[src/rtl/mem_stage_unit.sv]
// rtl/mem_stage_unit.sv - memory stage: data-memory req/ack access, stall control, MEM/WB latch (optional MEM_TIMEOUT_EN)
module mem_stage_unit #(
    parameter int DBITS     = 32,
    parameter int REGNOBITS = 4,
    parameter int TIMEOUT   = 16
) (
    input  logic                 clk,
    input  logic                 reset,
    input  logic                 valid_m,
    input  logic                 memtoReg_m,
    input  logic                 memWrite_m,
    input  logic                 jal_m,
    input  logic                 regWrite_m,
    input  logic [REGNOBITS-1:0] wrReg_m,
    input  logic [DBITS-1:0]     incrementedPC_m,
    input  logic [DBITS-1:0]     aluOut_m,
    input  logic [DBITS-1:0]     sr2Out_m,
    output logic                 dmem_req,
    output logic                 dmem_we,
    output logic [DBITS-1:0]     dmem_addr,
    output logic [DBITS-1:0]     dmem_wdata,
    input  logic [DBITS-1:0]     dmem_rdata,
    input  logic                 dmem_ack,
    output logic                 stall,
    output logic                 valid_w,
    output logic                 regWrite_w,
    output logic [REGNOBITS-1:0] wrReg_w,
    output logic [DBITS-1:0]     wbData_w,
    output logic                 err
);

    typedef enum logic {IDLE, ACCESS} state_t;

    state_t state, stateNext;
    logic   memop;
    logic   timeoutHit;

    assign memop = valid_m & (memtoReg_m | memWrite_m);

`ifdef MEM_TIMEOUT_EN
    localparam int CW = $clog2(TIMEOUT + 1);
    logic [CW-1:0] toCnt;

    // The TIMEOUT-th unacknowledged ACCESS cycle abandons the access
    assign timeoutHit = (state == ACCESS) && !dmem_ack && (toCnt == CW'(TIMEOUT - 1));

    // Wait-cycle counter, cleared while idle so it starts at zero on entry to ACCESS
    always_ff @(posedge clk) begin
        if (reset || state == IDLE) begin
            toCnt <= '0;
        end else if (!dmem_ack) begin
            toCnt <= toCnt + 1'b1;
        end
    end

    // Sticky timeout flag
    always_ff @(posedge clk) begin
        if (reset) begin
            err <= 1'b0;
        end else if (timeoutHit) begin
            err <= 1'b1;
        end
    end
`else
    logic unusedTimeoutCfg;
    assign unusedTimeoutCfg = |TIMEOUT;
    assign timeoutHit       = 1'b0;
    assign err              = 1'b0;
`endif

    // State register
    always_ff @(posedge clk) begin
        if (reset) begin
            state <= IDLE;
        end else begin
            state <= stateNext;
        end
    end

    // Next state and upstream stall; stall drops in the completing cycle so upstream advances
    always_comb begin
        stateNext = state;
        stall     = 1'b0;
        case (state)
            IDLE: begin
                if (memop) begin
                    stall     = 1'b1;
                    stateNext = ACCESS;
                end
            end
            ACCESS: begin
                if (dmem_ack || timeoutHit) begin
                    stateNext = IDLE;
                end else begin
                    stall = 1'b1;
                end
            end
            default: stateNext = IDLE;
        endcase
        if (reset) begin
            stall     = 1'b0;
            stateNext = IDLE;
        end
    end

    // Memory request registers and MEM/WB latch
    always_ff @(posedge clk) begin
        if (reset) begin
            dmem_req   <= 1'b0;
            dmem_we    <= 1'b0;
            dmem_addr  <= '0;
            dmem_wdata <= '0;
            valid_w    <= 1'b0;
            regWrite_w <= 1'b0;
            wrReg_w    <= '0;
            wbData_w   <= '0;
        end else begin
            case (state)
                IDLE: begin
                    if (memop) begin
                        // Store wins when both flags are set; the slot becomes a bubble while waiting
                        dmem_req   <= 1'b1;
                        dmem_we    <= memWrite_m;
                        dmem_addr  <= aluOut_m;
                        dmem_wdata <= sr2Out_m;
                        valid_w    <= 1'b0;
                        regWrite_w <= 1'b0;
                    end else if (valid_m) begin
                        valid_w    <= 1'b1;
                        regWrite_w <= regWrite_m;
                        wrReg_w    <= wrReg_m;
                        wbData_w   <= jal_m ? incrementedPC_m : aluOut_m;
                    end else begin
                        valid_w    <= 1'b0;
                        regWrite_w <= 1'b0;
                    end
                end
                ACCESS: begin
                    if (dmem_ack) begin
                        dmem_req <= 1'b0;
                        dmem_we  <= 1'b0;
                        valid_w  <= 1'b1;
                        wrReg_w  <= wrReg_m;
                        if (dmem_we) begin
                            regWrite_w <= 1'b0;
                            wbData_w   <= aluOut_m;
                        end else begin
                            regWrite_w <= regWrite_m;
                            wbData_w   <= dmem_rdata;
                        end
                    end else if (timeoutHit) begin
                        // Abandoned access retires as a valid slot that writes nothing
                        dmem_req   <= 1'b0;
                        dmem_we    <= 1'b0;
                        valid_w    <= 1'b1;
                        regWrite_w <= 1'b0;
                    end else begin
                        valid_w    <= 1'b0;
                        regWrite_w <= 1'b0;
                    end
                end
                default: begin
                    dmem_req <= 1'b0;
                    dmem_we  <= 1'b0;
                end
            endcase
        end
    end

endmodule
[config.mk]
export PLATFORM = asap7
export DESIGN_NAME = mem_stage_unit
export DESIGN_NICKNAME = d
export VERILOG_FILES = /design/src/rtl/mem_stage_unit.sv
export SDC_FILE = /design/constraint.sdc
export NUM_CORES = 1
export LEC_CHECK = 0
export BUFFER_PORTS_ARGS = -buffer_cell BUFx2_ASAP7_75t_R
export CORE_AREA = 2.5 2.5 14.8 15
export CORNER = BC
export CTS_CLUSTER_SIZE = 25
export DETAILED_ROUTE_END_ITERATION = 10
export DIE_AREA = 0 0 17.3 17.5
export PLACE_DENSITY = 0.92
export SKIP_LAST_GASP = 1
export SYNTH_ARGS = -nofsm -noshare
export SYNTH_HDL_FRONTEND = slang
export SYNTH_SLANG_ARGS = --single-unit
[constraint.sdc]
# times in ps, capacitances in fF
create_clock -name clk -period 213 [get_ports clk]
set_clock_uncertainty 10 [all_clocks]
set_input_delay 21.3 -clock clk [delete_from_list [all_inputs] [get_ports clk]]
set_output_delay 21.3 -clock clk [all_outputs]
set_load 3 [all_outputs]
==> impl_metrics.tcl <==
set metrics [dict create \
    outcome "finished clean" \
    worst_slew_pin_slew_ps 123 \
    boundaryPins 246 \
    synth_comb_area_leader "compound AO/OA/AOI/OAI gates" \
    post-route-min-period_ps 206 \
    crit_family "buffers and inverters" \
    num_vias 7508 \
    power.total_mw 1.95 \
    layout.nets 1192 \
    synth_compound_gate_area_share 0.268 \
    relSlewSlack 0.617 \
    yosys-top-cells-area "DFFHQNx1, OA211x2, NAND2x1, INVx1, BUFx2" \
    setup_viol 0 \
    drt_iter0_markers 283 \
    start_kind "flip-flop" \
    n_fill_cell 619 \
    p_per_area_nw_per_um2 17700 \
    drc 0 \
    grt_pass1_vias 6898 \
    gp_congestion 0.574 \
    max-cap-violations 0 \
    grt_pass1_wl_um 3780 \
    grt_start_max_net_pins 83 \
    hpwlAfterDp_um 1740 \
    ys_types 20 \
    syn_inst 613 \
    path_cells "BUFx3, INVx3, AOI22x1, BUFx5, OR3x1, AOI21x1, BUFx2" \
    yosys_warnings 1 \
    grt_overflow_total 0 \
    cts_num_sinks 105 \
    wl_per_cell_um 2.32 \
    critPathSlowestCell "DFFHQNx2" \
    synth-seq-cells 105 \
    areaGrowthSynthToFinish_pct 49.9 \
    chipHeight_um 17.5 \
    placed_cell_area_um2 92.3 \
    cts_htree_levels 3 \
    cp_data_required_time_ps 247 \
    endpoint_kind "flip-flop" \
    clk_path_buf_depth 2 \
    tns_ps 0 \
    numCtsBuffers 9 \
    arrival_ps 240 \
    io_buffers 244 \
    m3WireLength_um 1190 \
    synth_simple_gate_area_frac 0.190 \
    core_area_um2 149 \
    worst-path-buf-inv 4 \
    report.final.slew_viol_count 0 \
    antenna_cells 0 \
    clkTransAtPathRegs_ps 23 \
    final_antenna_net_count 0 \
    cts_tree "built" \
    p_leak_nw 67.2 \
    start_util 0.494 \
    critPathKind "flip-flop to flip-flop" \
    hp-class "primary input to flip-flop" \
    die_x_um 17.3 \
    design_area_um2 110 \
    finalHoldViolCount 0 \
    fmax_ghz 4.85 \
    slowest_delay_ps 46 \
    die-area_um2 303 \
    layout-drive-gt1-share 0.585 \
    routed_wl_um 2660 \
    yosys.area_share.xor_xnor 0 \
    critPathMaxFanout 20 \
    synth_top_area_frac 0.416 \
    synth_area_per_cell_um2 0.120 \
    irDropWorstVdd_uv 7440 \
    grt.total_usage 0.0996 \
    mappedNetlistNets 753 \
    clk_latency_ps 50 \
    dr.pass1.iters 4 \
    rows 45 \
    cts_root_buf "BUFx4" \
    via_per_inst 6.55 \
    synth_area_leader_cell "DFFHQNx1" \
    synth-seq-area-share 0.416 \
    wl_m2_um 790 \
    wl_m4_um 446 \
    synth_area_um2 73.6 \
    synthAdderAreaFrac 0 \
    fin_crit_sh 0.968 \
]
-- final timing paths --
| path | startpoint | to | slack (ps) | depth (start not counted) |
|---|---|---|---|---|
| setup / recovery | state | wbData_w[21] | 7 | 7 |
| hold / removal | valid_m | state | 2 | 5 |
| setup reg to reg | state | wbData_w[21] | 7 | 7 |
| hold reg to reg | wbData_w[27] | wbData_w[27] | 39 | 3 |
-- worst reg2reg max path, stage delays in order (launching register included) --
cell and delay (ps):
DFFHQNx2 46, BUFx3 24, INVx3 15, AOI22x1 15
BUFx5 31, OR3x1 32, AOI21x1 10, BUFx2 17
-- logic make-up (layout without fill, tap and decap cells) --
family,count (synthesis),count (layout)
flip-flops,105,105
other,1,1
buffers and inverters,174,618
AND/OR/NAND/NOR,159,159
AO/OA/AOI/OAI,174,174
-- area by class of cell --
cell class                 count  area [µm²]  area share
sequential                   105        30.6       0.278
clock buffer                  11        1.59      0.0144
tie                            1      0.0437    0.000396
multi-input combinational    333        33.7       0.306
tap                           90        2.62      0.0238
inverter                     123        5.41      0.0490
clock inverter                 5       0.408     0.00370
timing repair buffer         479        35.9       0.326
-- metrics by stage --
step,worst slack [ps],instances,util,hold slack [ps]
final,6.73,1147,0.741,1.69
after global routing,-0.279,1147,0.741,0.107
after CTS,4.49,1120,0.727,-3.36
after detailed placement,21.9,914,0.620,23.0
after global placement,24.7,914,0.620,22.9
after floorplan,29.9,613,-,10.8
-- cell usage after synthesis --
cell,number
OAI21x1,1
OR2x2,1
OA211x2,117
NAND2x1,136
TIELOx1,1
BUFx3,8
DFFHQNx1,105
OA21x2,1
AOI21x1,20
NOR2x1,2
BUFx2,43
AND3x1,1
OR3x1,17
INVx2,1
AOI22x1,1
INVx1,122
AND2x2,1
AO32x1,15
AO21x1,19
AND2x4,1
-- where the power goes --
| part | switching [mW] | internal, mW |
|---|---|---|
| logic | 0.291 | 0.318 |
| registers | 0.0432 | 0.820 |
| clock network | 0.270 | 0.211 |
-- flip-flops by register name (all words and copies together) (netlist names), 4 cells and up --
| register | flops |
|---|---|
| dmem_wdata | 32 |
| wrReg_w | 4 |
| dmem_addr | 32 |
| wbData_w | 32 |
-- cells in the final DEF, fill, tap and decap left out, types with 2 or more instances in the layout --
| master | n |
|---|---|
| BUFx2 | 458 |
| OA211x2 | 117 |
| NOR2x1 | 2 |
| BUFx4 | 9 |
| BUFx24 | 2 |
| AOI21x1 | 20 |
| DFFHQNx1 | 104 |
| INVx1 | 122 |
| INVx3 | 5 |
| NAND2x1 | 136 |
| BUFx3 | 14 |
| OR3x1 | 17 |
| AO32x1 | 15 |
| BUFx6f | 3 |
| AO21x1 | 19 |
-- timing repair --
| item | in CTS | in global routing |
|---|---|---|
| endpoints found under the setup margin | 1 | 5 |
| resized for setup | 5 | 5 |
| cloned | 1 | 0 |
| hold buffers | 187 | 27 |
| setup buffers | 3 | 0 |
| hold endpoints to repair | 104 | 14 |
-- routing by layer --
layer  GRT usage  up-vias
M5        0.0536        2
M7             0        -
M2         0.182     3759
M6             0        0
M1             -     2884
M4        0.0661      169
M3         0.189      694
No activity file was read; power rests on OpenSTA's default activity.
